--- src/rtl/instr_sequencer.sv ---
// -----------------------------------------------------------------------------
// instr_sequencer
//   Multi-cycle control FSM for the RISC core. It steps each instruction
//   through FETCH -> DECODE -> EXEC -> (MEM) -> WB. It owns the PC and the
//   {N,Z,C} flags register, drives the imem/dmem request handshakes, resolves
//   branches and produces the link value for bl.
//
//   Optional feature macro: SEQ_WATCHDOG_EN
//     When it is defined, the sequencer stops waiting for imem_ack/dmem_ack
//     after TIMEOUT cycles. It then enters a sticky FAULT state with fault=1.
//     When it is not defined, the sequencer waits for an ack without limit and
//     fault is tied to 0.
//
// Parameters
//   ADDR_W    PC / address width
//   RESET_PC  PC value loaded on reset
//   TIMEOUT   ack-wait limit in cycles (SEQ_WATCHDOG_EN only)
//
// Ports
//   clk, rst                     clock; synchronous active-high reset
//   run                          level; allows a new fetch (sampled in IDLE/WB)
//   imem_req/imem_addr/imem_ack  instruction fetch handshake (addr = pc)
//   branch, function_code        decoder branch class and function code
//   is_mem, is_halt, flag_we,
//   wb_en                        decoder instruction attributes
//   alu_neg/alu_zero/alu_carry   ALU flags, valid in EXEC
//   reg1_value, branch_address   register / immediate branch targets
//   dmem_req/dmem_ack            data memory handshake
//   reg_we, link_we, link_value  write-back strobes and the bl link value
//   pc, flags                    architectural PC and {N,Z,C}
//   halted, fault                sticky HALT / watchdog FAULT indicators
// -----------------------------------------------------------------------------
module instr_sequencer #(
  parameter int                ADDR_W   = 32,
  parameter logic [ADDR_W-1:0] RESET_PC = '0,
  parameter int                TIMEOUT  = 16
) (
  input  logic              clk,
  input  logic              rst,
  input  logic              run,
  output logic              imem_req,
  output logic [ADDR_W-1:0] imem_addr,
  input  logic              imem_ack,
  input  logic [1:0]        branch,
  input  logic [5:0]        function_code,
  input  logic              is_mem,
  input  logic              is_halt,
  input  logic              flag_we,
  input  logic              wb_en,
  input  logic              alu_neg,
  input  logic              alu_zero,
  input  logic              alu_carry,
  input  logic [31:0]       reg1_value,
  input  logic [ADDR_W-1:0] branch_address,
  output logic              dmem_req,
  input  logic              dmem_ack,
  output logic              reg_we,
  output logic              link_we,
  output logic [ADDR_W-1:0] link_value,
  output logic [ADDR_W-1:0] pc,
  output logic [2:0]        flags,
  output logic              halted,
  output logic              fault
);

  typedef enum logic [2:0] {
    S_IDLE,
    S_FETCH,
    S_DECODE,
    S_EXEC,
    S_MEM,
    S_WB,
    S_HALT
`ifdef SEQ_WATCHDOG_EN
    , S_FAULT
`endif
  } state_t;

  state_t            state_q, state_d;
  logic [ADDR_W-1:0] pc_q, pc_d;
  logic [ADDR_W-1:0] pc_next_q, pc_next_d;  // branch outcome, captured in EXEC
  logic [2:0]        flags_q, flags_d;      // {N,Z,C}

  logic [ADDR_W-1:0] seq_pc;
  logic [ADDR_W-1:0] resolved_pc;
  logic              flag_n, flag_z, flag_c;

  assign seq_pc = pc_q + ADDR_W'(1);  // wraps modulo 2^ADDR_W
  assign flag_n = flags_q[2];
  assign flag_z = flags_q[1];
  assign flag_c = flags_q[0];

  // The branch decision reads the registered flags. An instruction that also
  // sets flags therefore branches on the flags that were valid before it.
  always_comb begin
    resolved_pc = seq_pc;
    unique case (branch)
      2'b01: begin
        unique case (function_code)
          6'd0:    resolved_pc = reg1_value[ADDR_W-1:0];
          6'd1:    resolved_pc = flag_n  ? branch_address : seq_pc;
          6'd2:    resolved_pc = flag_z  ? branch_address : seq_pc;
          6'd3:    resolved_pc = !flag_z ? branch_address : seq_pc;
          default: resolved_pc = seq_pc;
        endcase
      end
      2'b10: begin
        unique case (function_code)
          6'd0:    resolved_pc = branch_address;
          6'd1:    resolved_pc = flag_c  ? branch_address : seq_pc;
          6'd2:    resolved_pc = !flag_c ? branch_address : seq_pc;
          default: resolved_pc = seq_pc;
        endcase
      end
      2'b11:   resolved_pc = branch_address;
      default: resolved_pc = seq_pc;
    endcase
  end

`ifdef SEQ_WATCHDOG_EN
  localparam int                WD_W    = $clog2(TIMEOUT + 1);
  localparam logic [WD_W-1:0]   WD_LAST = WD_W'(TIMEOUT - 1);

  logic [WD_W-1:0] wd_q, wd_d;
  logic            wd_expired;

  // The counter only runs while waiting for an ack. It is held at zero in
  // every other state, so each entry to FETCH/MEM starts a fresh count.
  always_comb begin
    wd_d = '0;
    if ((state_q == S_FETCH && !imem_ack) || (state_q == S_MEM && !dmem_ack))
      wd_d = wd_q + WD_W'(1);
  end

  assign wd_expired = (wd_q == WD_LAST);

  always_ff @(posedge clk) begin
    if (rst) wd_q <= '0;
    else     wd_q <= wd_d;
  end
`endif

  // Next-state logic and outputs.
  always_comb begin
    // NOTE: give every output of a combinational block a value before the
    // case statement. If any path leaves a signal unassigned, synthesis
    // infers a latch.
    state_d    = state_q;
    pc_d       = pc_q;
    pc_next_d  = pc_next_q;
    flags_d    = flags_q;
    imem_req   = 1'b0;
    dmem_req   = 1'b0;
    reg_we     = 1'b0;
    link_we    = 1'b0;
    halted     = 1'b0;
    fault      = 1'b0;

    unique case (state_q)
      S_IDLE: begin
        // A late imem_ack arriving here, for example after a reset that cut a
        // fetch short, has no effect.
        if (run) state_d = S_FETCH;
      end
      S_FETCH: begin
        imem_req = 1'b1;
        if (imem_ack) state_d = S_DECODE;
`ifdef SEQ_WATCHDOG_EN
        else if (wd_expired) state_d = S_FAULT;
`endif
      end
      S_DECODE: begin
        state_d = is_halt ? S_HALT : S_EXEC;
      end
      S_EXEC: begin
        pc_next_d = resolved_pc;
        if (flag_we) flags_d = {alu_neg, alu_zero, alu_carry};
        state_d = is_mem ? S_MEM : S_WB;
      end
      S_MEM: begin
        dmem_req = 1'b1;
        if (dmem_ack) state_d = S_WB;
`ifdef SEQ_WATCHDOG_EN
        else if (wd_expired) state_d = S_FAULT;
`endif
      end
      S_WB: begin
        reg_we  = wb_en;
        link_we = (branch == 2'b11);
        pc_d    = pc_next_q;
        state_d = run ? S_FETCH : S_IDLE;
      end
      S_HALT: begin
        halted = 1'b1;  // sticky until rst; pc stays at the halt instruction
      end
`ifdef SEQ_WATCHDOG_EN
      S_FAULT: begin
        fault = 1'b1;   // sticky until rst; all requests and strobes stay low
      end
`endif
      default: state_d = S_IDLE;
    endcase
  end

  // NOTE: sequential state is updated with non-blocking assignments so that
  // every register samples the values from before the clock edge, whatever
  // order the statements appear in.
  always_ff @(posedge clk) begin
    if (rst) begin
      state_q   <= S_IDLE;
      pc_q      <= RESET_PC;
      pc_next_q <= RESET_PC;
      flags_q   <= '0;
    end else begin
      state_q   <= state_d;
      pc_q      <= pc_d;
      pc_next_q <= pc_next_d;
      flags_q   <= flags_d;
    end
  end

  assign imem_addr  = pc_q;
  assign pc         = pc_q;
  assign flags      = flags_q;
  assign link_value = seq_pc;  // pc+1; only meaningful while link_we is high

endmodule
--- config.mk ---
export PLATFORM = ihp-sg13g2
export DESIGN_NAME = instr_sequencer
export DESIGN_NICKNAME = d
export VERILOG_FILES = /design/src/rtl/instr_sequencer.sv
export SDC_FILE = /design/constraint.sdc
export NUM_CORES = 1
export LEC_CHECK = 0
export BUFFER_PORTS_ARGS = -buffer_cell sg13g2_buf_2
export CAP_MARGIN = 20
export CORE_MARGIN = 20
export CORE_UTILIZATION = 56
export CTS_CLUSTER_SIZE = 8
export DETAILED_ROUTE_END_ITERATION = 7
export GPL_ROUTABILITY_DRIVEN = 0
export PLACE_DENSITY = 0.88
export SETUP_SLACK_MARGIN = 0.3
export SYNTH_ARGS = -nofsm -noshare
export SYNTH_HDL_FRONTEND = slang
export SYNTH_SLANG_ARGS = --single-unit
--- constraint.sdc ---
create_clock -name clk -period 3 [get_ports clk]
set_input_delay 0.15 -clock clk [delete_from_list [all_inputs] [get_ports clk]]
set_output_delay 0.15 -clock clk [all_outputs]
set_load 0.05 [all_outputs]
# Word-level counts from Yosys, hierarchy flattened
# Cells that the tools add are included.
# Widths: inputs -> output; s select.
# word_totals
output_inout_bits	105
input_bits	84
regBits	70
elab_cells	45
# op_classes
n_reduce_logical	4
add_sub_neg	1
n_eq_ne	15
n_mux	20
bitwise	1
# op_table
operator	count
$pmux 32 s3	2
$mux 32	5
$pmux 32 s4	1
$add 32x1->32 const B	1
$pmux 3 s7	1
$eq 6x2->1 const B	2
$mux 3	4
$eq 3x3->1 const B	3
$mux 1	7
$eq 3x2->1 const B	2
$eq 6x1->1 const B	1
$logic_not 6->1	1
$ne 2x2->1 const B	3
$eq 2x2->1 const B	2
$reduce_and 4->1	1
$eq 3x1->1 const B	1
$logic_not 3->1	1
$eq 2x1->1 const B	1
$reduce_and 2->1	1
$not 1->1	1

# Depth between registers and ports, before layout
# Gate-level depths: netlist of the first run.
# depth
ltp_word	4
depth_mapped	9
mapped_depth_nobuf	6

# Worst setup path after synthesis of the first run
# Ideal clock, no wire load.
# synth_timing
kind	reg-to-reg
start	reg pc_q[0], in the netlist imem_addr[0]
end	reg pc_next_q[23]
period_less_slack_ps	1890
setup_slack_ps	1110
t_arrival_ps	1758
n_path_buf	2
setup_ps	131
path_stages_with_launch	9
cell_sequence	dfrbpq_1 -> buf_8 -> nand4_1 -> buf_4 -> nor4_2 -> nand4_1 -> xnor2_1 -> a221oi_1 -> nor3_1
# synth_between
elab_chain_len	4
word_cells_on_any_way	9
# synth_lines
element	line_no	text
start, declared	80	logic [ADDR_W-1:0] pc_q, pc_d;
start signal, assigned	216	pc_q <= pc_d;
$add 32x1->32 *	88	assign seq_pc = pc_q + ADDR_W'(1);
net link_value[23]	59	output logic [ADDR_W-1:0] link_value,
$mux 32, on equally long branches	--	
$pmux 32 s4 or $pmux 32 s3 (tied branches)	99, 108	
$pmux 32 s3 *	97	unique case (branch)
end signal, assigned	217	pc_next_q <= pc_next_d;
end, declared	81	logic [ADDR_W-1:0] pc_next_q, pc_next_d;
# The timed path passes the listed nets; every way through them passes the cells marked *.
# A chain may end at the register's enable or synchronous reset.

# Worst setup path after layout of the first run
# layout_timing
start	reg pc_q[1], in the netlist imem_addr[1]
end	out link_value[17]
# layout_between
elab_chain_len	1
# layout_lines
element	line_no
$add 32x1->32	88
end, declared	59
# No other way between the ends.

==> flow_summary_export.csv, run 1 <==
group,metric,value,unit
status,status,"finished with violations",
status,violations,"max-fanout violations",
synthesis,yosys.area.top_type_share,0.402,
global_route,grt_pass1_wl,35200,um
final_layout,drive_gt1_frac,0.246,
pwr,power.share.sequential,0.602,
route,metal3WireLength,9590,um
floorplan,start_util,0.592,
sta,setup_viol,0,
setup_path,path_class,"register to output pin",
setup_path,crit_path_max_fanout,8,
sta,report.final.slew_viol_count,0,
pwr,power_frac_comb,0.079,
pwr,power.leakage,276,nW
final_layout,fin_cells,852,
setup_path,endpoint_kind,"output pin",
floorplan,row_count,31,
setup_path,rrSetupSlack,1.08,ns
synthesis,yosys_warnings,1,
final_layout,diodes,0,
min_path,min-delay-start,"branch_address[5]",
synthesis,syn_area,8530,um^2
synthesis,yosys_most_used_dff,"dfrbpq_1",
sta,fin_worst_skew,0.00588,ns
final_layout,area_delta_synth_final,29.1,%
setup_path,r2r_start,"imem_addr[1]",
min_path,min_to,"pc_next_q[5]",
floorplan,ioPinCount,189,
clocking,cts-root-buf,"buf_4",
setup_path,cp_data_arrival_time,2.08,ns
setup_path,cp-start-kind,"register",
placement,dp.cells,814,
flow_run,max_cap_viol_count,0,
sta,finalCritPeriodShare,0.743,
placement,hpwl,19300,um
sta,tightest_slew,0.575,ns
sta,hold_violations,0,
route,first_iter_violations,433,
route,vias_per_cell,6.05,
clocking,clockBufferDepth,2,
sta,max-slew-margin-rel,0.771,
floorplan,fp.coreArea,14400,um^2
route,wire_per_inst,27.8,um
clocking,htree_levels,4,
floorplan,fp.dieH,163,um
placement,port_buffers,187,
global_route,overflow,0,
synthesis,ys_top_cells_by_count,"94 x nand2_1, 78 x buf_1, 70 x dfrbpq_1",
synthesis,synth_cells,597,
pwr,p_int,1.77,mW
clocking,cts-resized-gates,0,
synthesis,synthMostInstantiatedCell,"nand2_1",
min_path,worst_hold_path_type,"input port to register",
route,totalWireLength,23700,um
pwr,switching_share,0.176,
global_route,grt.total_usage,0.116,
setup_path,reg2reg_depth,6,
floorplan,die_x,163,um
global_route,grt_max_degree,17,
synthesis,synth-seq-cells,70,
global_route,grt_pass1_vias,4890,
route,drcViolationCount,0,
sta,holdWs,0.0419,ns
clocking,cts_setup_buffers,0,
synthesis,seq_area_frac_synth,0.402,
clocking,clk_pin_slew_worst_paths,0.03,ns
route,via_count,5153,
synthesis,synthTopCellsByArea,"dfrbpq_1 40%, a221oi_1 8.3%, nand2_1 8.0%",
sta,timing.fmax,448,MHz
synthesis,yosys.area.top_type,"dfrbpq_1",
clocking,clk_latency,0.33,ns
floorplan,taps,0,
global_route,antenna_found_initial,0,
pwr,p_clk_frac,0.319,
route,wl_metal2,12500,um
clocking,cts_tree,"built",
pwr,switchingPower,0.378,mW
pwr,vdd_drop_max,4190,uV
min_path,min_path_cells,3,
sta,post-route-min-period,2.23,ns
clocking,cts_buffers,17,
final_layout,final_nets,928,
sta,tns,0,ns
route,ant_nets,0,
clocking,cts.sinks,70,
setup_path,worstPathRequired,2.85,ns
setup_path,r2r_end,"pc_next_q[23]",
floorplan,die_area,26700,um^2
pwr,pwr_density_cell,195,nW/um^2
route,dr.pass1.iters,5,
sta,rsz0062_at_grt,"no",
route,wl_metal4,1590,um
synthesis,ys_types,34,
sta,drv_fanout,1,
synthesis,syn_area_per_cell,14.3,um^2
==> layout by cell type, fill, tap and decap left out, types with 35 or more instances in the layout <==
master / Yosys / routed
a21o_1: 40 / 40
a21oi_1: 42 / 42
a221oi_1: 49 / 49
buf_1: 78 / 49
buf_2: 6 / 187
dfrbpq_1: 70 / 70
inv_1: 30 / 40
nand2_1: 94 / 94
nor2_1: 35 / 35
tiehi: 1 / 70
==> critical path, cell delays in order, from the launching register on <==
cell and delay (ns):
dfrbpq_1 0.26, nand4_1 0.46, nor4_2 0.48, nand4_1 0.22, xnor2_1 0.14, buf_2 0.19
==> kinds of logic after synthesis <==
family / count (synthesis) / synth area share
other cells: 2 / 0.00170
compound gates: 148 / 0.208
flops: 70 / 0.402
mux: 1 / 0.00213
buf+inv: 118 / 0.101
xor+xnor: 33 / 0.0562
simple gates: 225 / 0.229
==> through the flow <==
step	cell area (um^2)	util	power, mW	worst slack (ns)
after CTS	10900	0.759	2.14	0.757
after floorplan	9030	-	1.39	1.11
after global routing	11000	0.764	2.21	0.562
after global placement	10400	0.721	1.45	1.10
final	11000	0.764	2.14	0.770
after detailed placement	10400	0.721	1.46	1.02
==> final cells by class <==
class,instances,area (um^2)
sequential,70,3430
inverter,30,163
multi-input combinational,407,4220
tie,71,515
timing repair buffer,247,2230
clock inverter,10,54.4
fill,659,3390
clock buffer,17,392
==> sequential cells by signal (all words and copies together) (netlist names) <==
register	count
pc_next_q	32
state_q	3
imem_addr	32
flags	3
==> metal layers <==
layer / GRT usage / part of all wire / vias up
Metal4: 0.00910 / 0.067 / 0
Metal2: 0.314 / 0.53 / 2347
Metal1: - / - / 2537
Metal3: 0.161 / 0.40 / 269
Metal5: 0 / 0 / -
==> power groups by stage <==
stage	clock [mW]	combinational [mW]	sequential, mW
global placement	0	0.147	1.30
detailed placement	0	0.153	1.30
global route	0.733	0.182	1.29
finish	0.685	0.169	1.29
CTS	0.693	0.159	1.29
floorplan	0	0.0922	1.30
==> how the worst max path moves through the flow <==
| stage | from | to | slack [ns] | cells past startpoint |
|---|---|---|---|---|
| 5_1_grt | imem_addr[1] | link_value[21] | 0.56 | 5 |
| 4_1_cts | imem_addr[1] | link_value[17] | 0.76 | 5 |
| 3_3_place_gp | function_code[0] | pc_next_q[20] | 1.10 | 10 |
| 6_report | imem_addr[1] | link_value[17] | 0.77 | 5 |
| 3_5_place_dp | function_code[0] | pc_next_q[16] | 1.02 | 10 |
| 2_1_floorplan | imem_addr[0] | pc_next_q[23] | 1.11 | 8 |
==> timing repair <==
item,CTS,global route
setup endpoints to repair,0,0
endpoints found under the hold margin,6,5
hold buffers,6,5
Note: power is estimated with default switching activity, not from simulation.
==> inputs of run 2 (changes only) <==
--- a/config.mk
+++ b/config.mk
@@ -8,11 +8,11 @@
 export BUFFER_PORTS_ARGS = -buffer_cell sg13g2_buf_2
 export CAP_MARGIN = 20
 export CORE_MARGIN = 20
-export CORE_UTILIZATION = 56
+export CORE_UTILIZATION = 47
 export CTS_CLUSTER_SIZE = 8
 export DETAILED_ROUTE_END_ITERATION = 7
 export GPL_ROUTABILITY_DRIVEN = 0
-export PLACE_DENSITY = 0.88
+export PLACE_DENSITY = 0.79
 export SETUP_SLACK_MARGIN = 0.3
 export SYNTH_ARGS = -nofsm -noshare
 export SYNTH_HDL_FRONTEND = slang
==> constraint.sdc (replaced) <==
create_clock -name clk -period 1.88 [get_ports clk]
set_input_delay 0.094 -clock clk [delete_from_list [all_inputs] [get_ports clk]]
set_output_delay 0.094 -clock clk [all_outputs]
set_load 0.05 [all_outputs]
==> flow_summary_export.csv, run 2 (synthesis results as in run 1) <==
group,metric,value,unit
clocking,cts_buffers,17,
floorplan,start_util,0.494,
sta,post-route-min-period,1.64,ns
placement,dp_slack,0.273,ns
setup_path,slowest_stage,"nor4_2",
global_route,grt_max_degree,17,
final_layout,layout_commonest_cell,"buf_2",
clocking,clk_pin_slew_worst_paths,0.04,ns
status,violations,"max-fanout violations",
sta,tns,0,ns
final_layout,final_nets,1013,
setup_path,cp_cell_sequence,"nand4_1 > nor4_2 > buf_8 > nand4_1 > xnor2_1 > buf_8",
sta,report.final.slew_viol_count,0,
sta,fin_ws,0.242,ns
final_layout,final_cell_mix,"174 x buf_2, 117 x buf_1, 92 x nand2_1",
clocking,htree_levels,4,
global_route,antenna_found_initial,0,
floorplan,row_count,34,
placement,hpwl,19500,um
setup_path,cp-startpoint,"imem_addr[8]",
floorplan,taps,0,
global_route,overflow,0,
sta,holdWs,0.0109,ns
placement,port_buffers,187,
setup_path,cp-start-kind,"register",
placement,dpl_cell_area,10500,um^2
setup_path,cp_data_arrival_time,1.54,ns
status,status,"finished with violations",
route,dr.pass1.iters,5,
pwr,power,3.49,mW
global_route,grt_pass1_wl,38100,um
route,wire_per_inst,27.7,um
sta,hold_violations,0,
pwr,power.leakage,409,nW
setup_path,path_class,"register to output pin",
sta,max-slew-margin-rel,0.831,
floorplan,ioPinCount,189,
setup_path,r2r_start,"imem_addr[8]",
clocking,clk_latency,0.33,ns
sta,finalCritPeriodShare,0.871,
floorplan,die_x,175,um
route,totalWireLength,26100,um
sta,drv_fanout,1,
clocking,clockBufferDepth,2,
route,via_count,5640,
final_layout,diodes,0,
final_layout,fillers,802,
global_route,grt.total_usage,0.110,
min_path,min-delay-start,"branch_address[18]",
sta,tightest_slew,0.423,ns
floorplan,fp.coreArea,17300,um^2
sta,setup_viol,0,
global_route,grt_pass1_vias,5339,
floorplan,fp.dieH,175,um
pwr,pwr_density_cell,286,nW/um^2
final_layout,area_delta_synth_final,43.2,%
clocking,cts.sinks,70,
final_layout,fin_area,12200,um^2
min_path,worst_hold_path_type,"input port to register",
pwr,vdd_drop_max,7160,uV
floorplan,die_area,30500,um^2
route,first_iter_violations,408,
final_layout,drive_gt1_frac,0.276,
setup_path,crit_path_max_fanout,6,
setup_path,cp.buffers_inverters,2,
setup_path,critical_path.max_stage_delay,0.23,ns
flow_run,max_cap_viol_count,0,
sta,rsz0062_at_grt,"yes",
clocking,cts_tree,"built",
sta,fin_worst_skew,0.00654,ns
route,ant_nets,0,
setup_path,worstPathRequired,1.79,ns
route,drcViolationCount,0,
sta,timing.fmax,611,MHz
setup_path,cp_top_family,"simple AND/OR/NAND/NOR gates",
route,vias_per_cell,5.99,
setup_path,endpoint_kind,"output pin",
clocking,cts-root-buf,"buf_4",
-- run 2: cell count changes in the layout (fill, tap and decap cells not counted), sizes merged --
cell         before  now
dlygate4sd3      11   17
buf             253  337
-- run 2: metal layers --
layer	GRT usage	wire length [um]	vias up
Metal5	0	52	-
Metal4	0.00383	1840	8
Metal3	0.159	10800	333
Metal2	0.291	13400	2584
Metal1	-	-	2715
-- run 2: power breakdown --
group | switching, mW | total (mW) | internal [mW]
clock | 0.455 | 1.14 | 0.686
sequential | 0.0131 | 2.06 | 2.05
combinational | 0.157 | 0.283 | 0.127
-- run 2: final cells by class --
class / count / area, um^2 / area share
clock buffer: 22 / 428 / 0.0351
sequential: 70 / 3470 / 0.284
tie: 71 / 515 / 0.0422
timing repair buffer: 332 / 3310 / 0.271
clock inverter: 10 / 54.4 / 0.00446
multi-input combinational: 407 / 4270 / 0.350
inverter: 30 / 163 / 0.0134
-- run 2: worst min-delay path: stages --
cell and delay, ns:
buf_2 0.06, a221oi_1 0.11, nor3_1 0.04
-- run 2: path summary, 6_finish.rpt --
path | slack [ns] | cells after the start | end
worst max-delay path | 0.24 | 6 | link_value[23]
worst min-delay path | 0.01 | 3 | pc_next_q[18]
worst max register to register | 0.26 | 10 | pc_next_q[23]
worst min register to register | 0.30 | 2 | imem_addr[30]
-- run 2: stage by stage --
stage                util  cells
finish              0.707    942
detailed placement  0.608    820
CTS                 0.676    900
global route        0.707    942
global placement    0.608    820
floorplan               -    666
-- run 2: what timing repair did --
item                                    in CTS  in global routing
setup buffers                               33                 40
endpoints found under the setup margin      26                 42
hold endpoints to repair                    17                  2
gates resized for setup                     25                 37
pin swaps                                   15                 34
hold buffers                                15                  2
==> inputs of run 3 (changes only) <==
--- a/config.mk
+++ b/config.mk
@@ -5,14 +5,15 @@
 export SDC_FILE = /design/constraint.sdc
 export NUM_CORES = 1
 export LEC_CHECK = 0
+export ABC_CLOCK_PERIOD_IN_PS = 2050
 export BUFFER_PORTS_ARGS = -buffer_cell sg13g2_buf_2
 export CAP_MARGIN = 20
 export CORE_MARGIN = 20
-export CORE_UTILIZATION = 47
+export CORE_UTILIZATION = 56
 export CTS_CLUSTER_SIZE = 8
 export DETAILED_ROUTE_END_ITERATION = 7
 export GPL_ROUTABILITY_DRIVEN = 0
-export PLACE_DENSITY = 0.79
+export PLACE_DENSITY = 0.88
 export SETUP_SLACK_MARGIN = 0.3
 export SYNTH_ARGS = -nofsm -noshare
 export SYNTH_HDL_FRONTEND = slang
==> constraint.sdc (replaced) <==
create_clock -name clk -period 2.05 [get_ports clk]
set_input_delay 0.1025 -clock clk [delete_from_list [all_inputs] [get_ports clk]]
set_output_delay 0.1025 -clock clk [all_outputs]
set_load 0.05 [all_outputs]
==> flow_summary_export.csv, run 3 (synthesis results as in run 1) <==
group,metric,value,unit
route,first_iter_violations,433,
pwr,power.leakage,255,nW
sta,tns,0,ns
route,ant_nets,0,
clocking,clk_pin_slew_worst_paths,0.03,ns
placement,hpwl,19700,um
flow_run,max_cap_viol_count,0,
final_layout,area_delta_synth_final,36.4,%
clocking,cts-root-buf,"buf_4",
clocking,cts.sinks,70,
floorplan,die_area,26700,um^2
global_route,grt_pass1_vias,5096,
final_layout,multiInputGateArea,4230,um^2
sta,rsz0062_at_grt,"yes",
setup_path,crit_path_max_fanout,7,
setup_path,cp_cell_sequence,"nand4_1 > buf_2 > nor4_2 > buf_8 > nand4_1 > xnor2_1 > buf_4",
sta,setup_viol,0,
clocking,cts_tree,"built",
sta,timing.fmax,592,MHz
placement,port_buffers,187,
floorplan,start_util,0.592,
sta,finalCritPeriodShare,0.823,
floorplan,die_x,163,um
setup_path,rrSetupSlack,0.36,ns
clocking,htree_levels,4,
route,drcViolationCount,0,
placement,dp.cells,822,
pwr,power,3.19,mW
pwr,pwr_density_cell,274,nW/um^2
global_route,grt_max_degree,17,
clocking,clockBufferDepth,2,
sta,report.final.slew_viol_count,0,
setup_path,endpoint_kind,"output pin",
final_layout,utilization,0.808,
clocking,clk_latency,0.33,ns
placement,dpl_cell_area,10500,um^2
route,wire_per_inst,27.6,um
final_layout,fin_area,11600,um^2
sta,fin_worst_skew,0.00607,ns
final_layout,fin_cells,910,
min_path,worst_hold_path_type,"input port to register",
final_layout,layout_commonest_cell,"buf_2",
floorplan,ioPinCount,189,
setup_path,cp_data_arrival_time,1.59,ns
global_route,grt_pass1_wl,36600,um
sta,fin_ws,0.362,ns
final_layout,diodes,0,
setup_path,critical_path.max_stage_delay,0.19,ns
sta,max-slew-margin-rel,0.805,
sta,holdWs,0.0170,ns
floorplan,taps,0,
floorplan,fp.coreArea,14400,um^2
sta,hold_violations,0,
route,dr.pass1.iters,4,
placement,dp_slack,0.312,ns
final_layout,fillers,591,
setup_path,crit_top_cell,"nand4_1",
global_route,overflow,0,
setup_path,worstPathRequired,1.95,ns
status,status,"finished with violations",
pwr,vdd_drop_max,13500,uV
setup_path,path_class,"register to output pin",
global_route,grt.total_usage,0.121,
final_layout,ff_latch_area,3460,um^2
sta,tightest_slew,0.489,ns
floorplan,row_count,31,
sta,post-route-min-period,1.69,ns
clocking,cts_buffers,17,
floorplan,fp.dieH,163,um
final_layout,final_nets,981,
setup_path,cp-start-kind,"register",
sta,drv_fanout,1,
setup_path,slowest_stage,"dfrbpq_2",
global_route,antenna_found_initial,0,
route,vias_per_cell,6.05,
status,violations,"max-fanout violations",
route,via_count,5503,
route,totalWireLength,25100,um
final_layout,final_cell_mix,"190 x buf_2, 94 x nand2_1, 91 x buf_1",
final_layout,drive_gt1_frac,0.269,
-- run 3: layout make-up --
| class | count | area share |
|---|---|---|
| Clock buffer | 22 | 0.0368 |
| Clock inverter | 10 | 0.00468 |
| Inverter | 30 | 0.0140 |
| Multi-Input combinational cell | 407 | 0.364 |
| Sequential cell | 70 | 0.298 |
| Tie cell | 71 | 0.0443 |
| Timing Repair Buffer | 300 | 0.239 |
-- run 3: what timing repair did --
item                                   CTS  global route
gates resized for setup                  3            13
setup endpoints to repair               16            36
setup buffers                            6            37
pin swaps                                4            12
hold buffers                            13             0
endpoints found under the hold margin   15             0
-- run 3: worst max-delay path, delay by kind of cell (launching register included) --
| kind | cells | cell delay [ns] |
|---|---|---|
| buffers and inverters | 3 | 0.44 |
| DFF | 1 | 0.19 |
| and+or+nand+nor | 3 | 0.45 |
| xor gates and xnor gates | 1 | 0.16 |
-- run 3: per-layer routing --
layer / part of all wire / vias to the layer above / wire length [um] / track usage
Metal1: - / 2645 / - / -
Metal2: 0.52 / 2539 / 13100 / 0.327
Metal3: 0.41 / 319 / 10200 / 0.171
Metal4: 0.072 / 0 / 1800 / 0.00378
Metal5: 0 / - / 0 / 0
-- run 3: worst paths after layout --
| kind | startpoint | to | cells past startpoint |
|---|---|---|---|
| min reg2reg | pc_next_q[17] | imem_addr[17] | 2 |
| min | branch_address[7] | pc_next_q[7] | 3 |
| max reg2reg | imem_addr[1] | pc_next_q[17] | 11 |
| max | imem_addr[1] | link_value[21] | 7 |
-- run 3: power breakdown --
group / switching, mW / internal, mW
clock: 0.407 / 0.630
combinational: 0.145 / 0.115
sequential: 0.0126 / 1.88
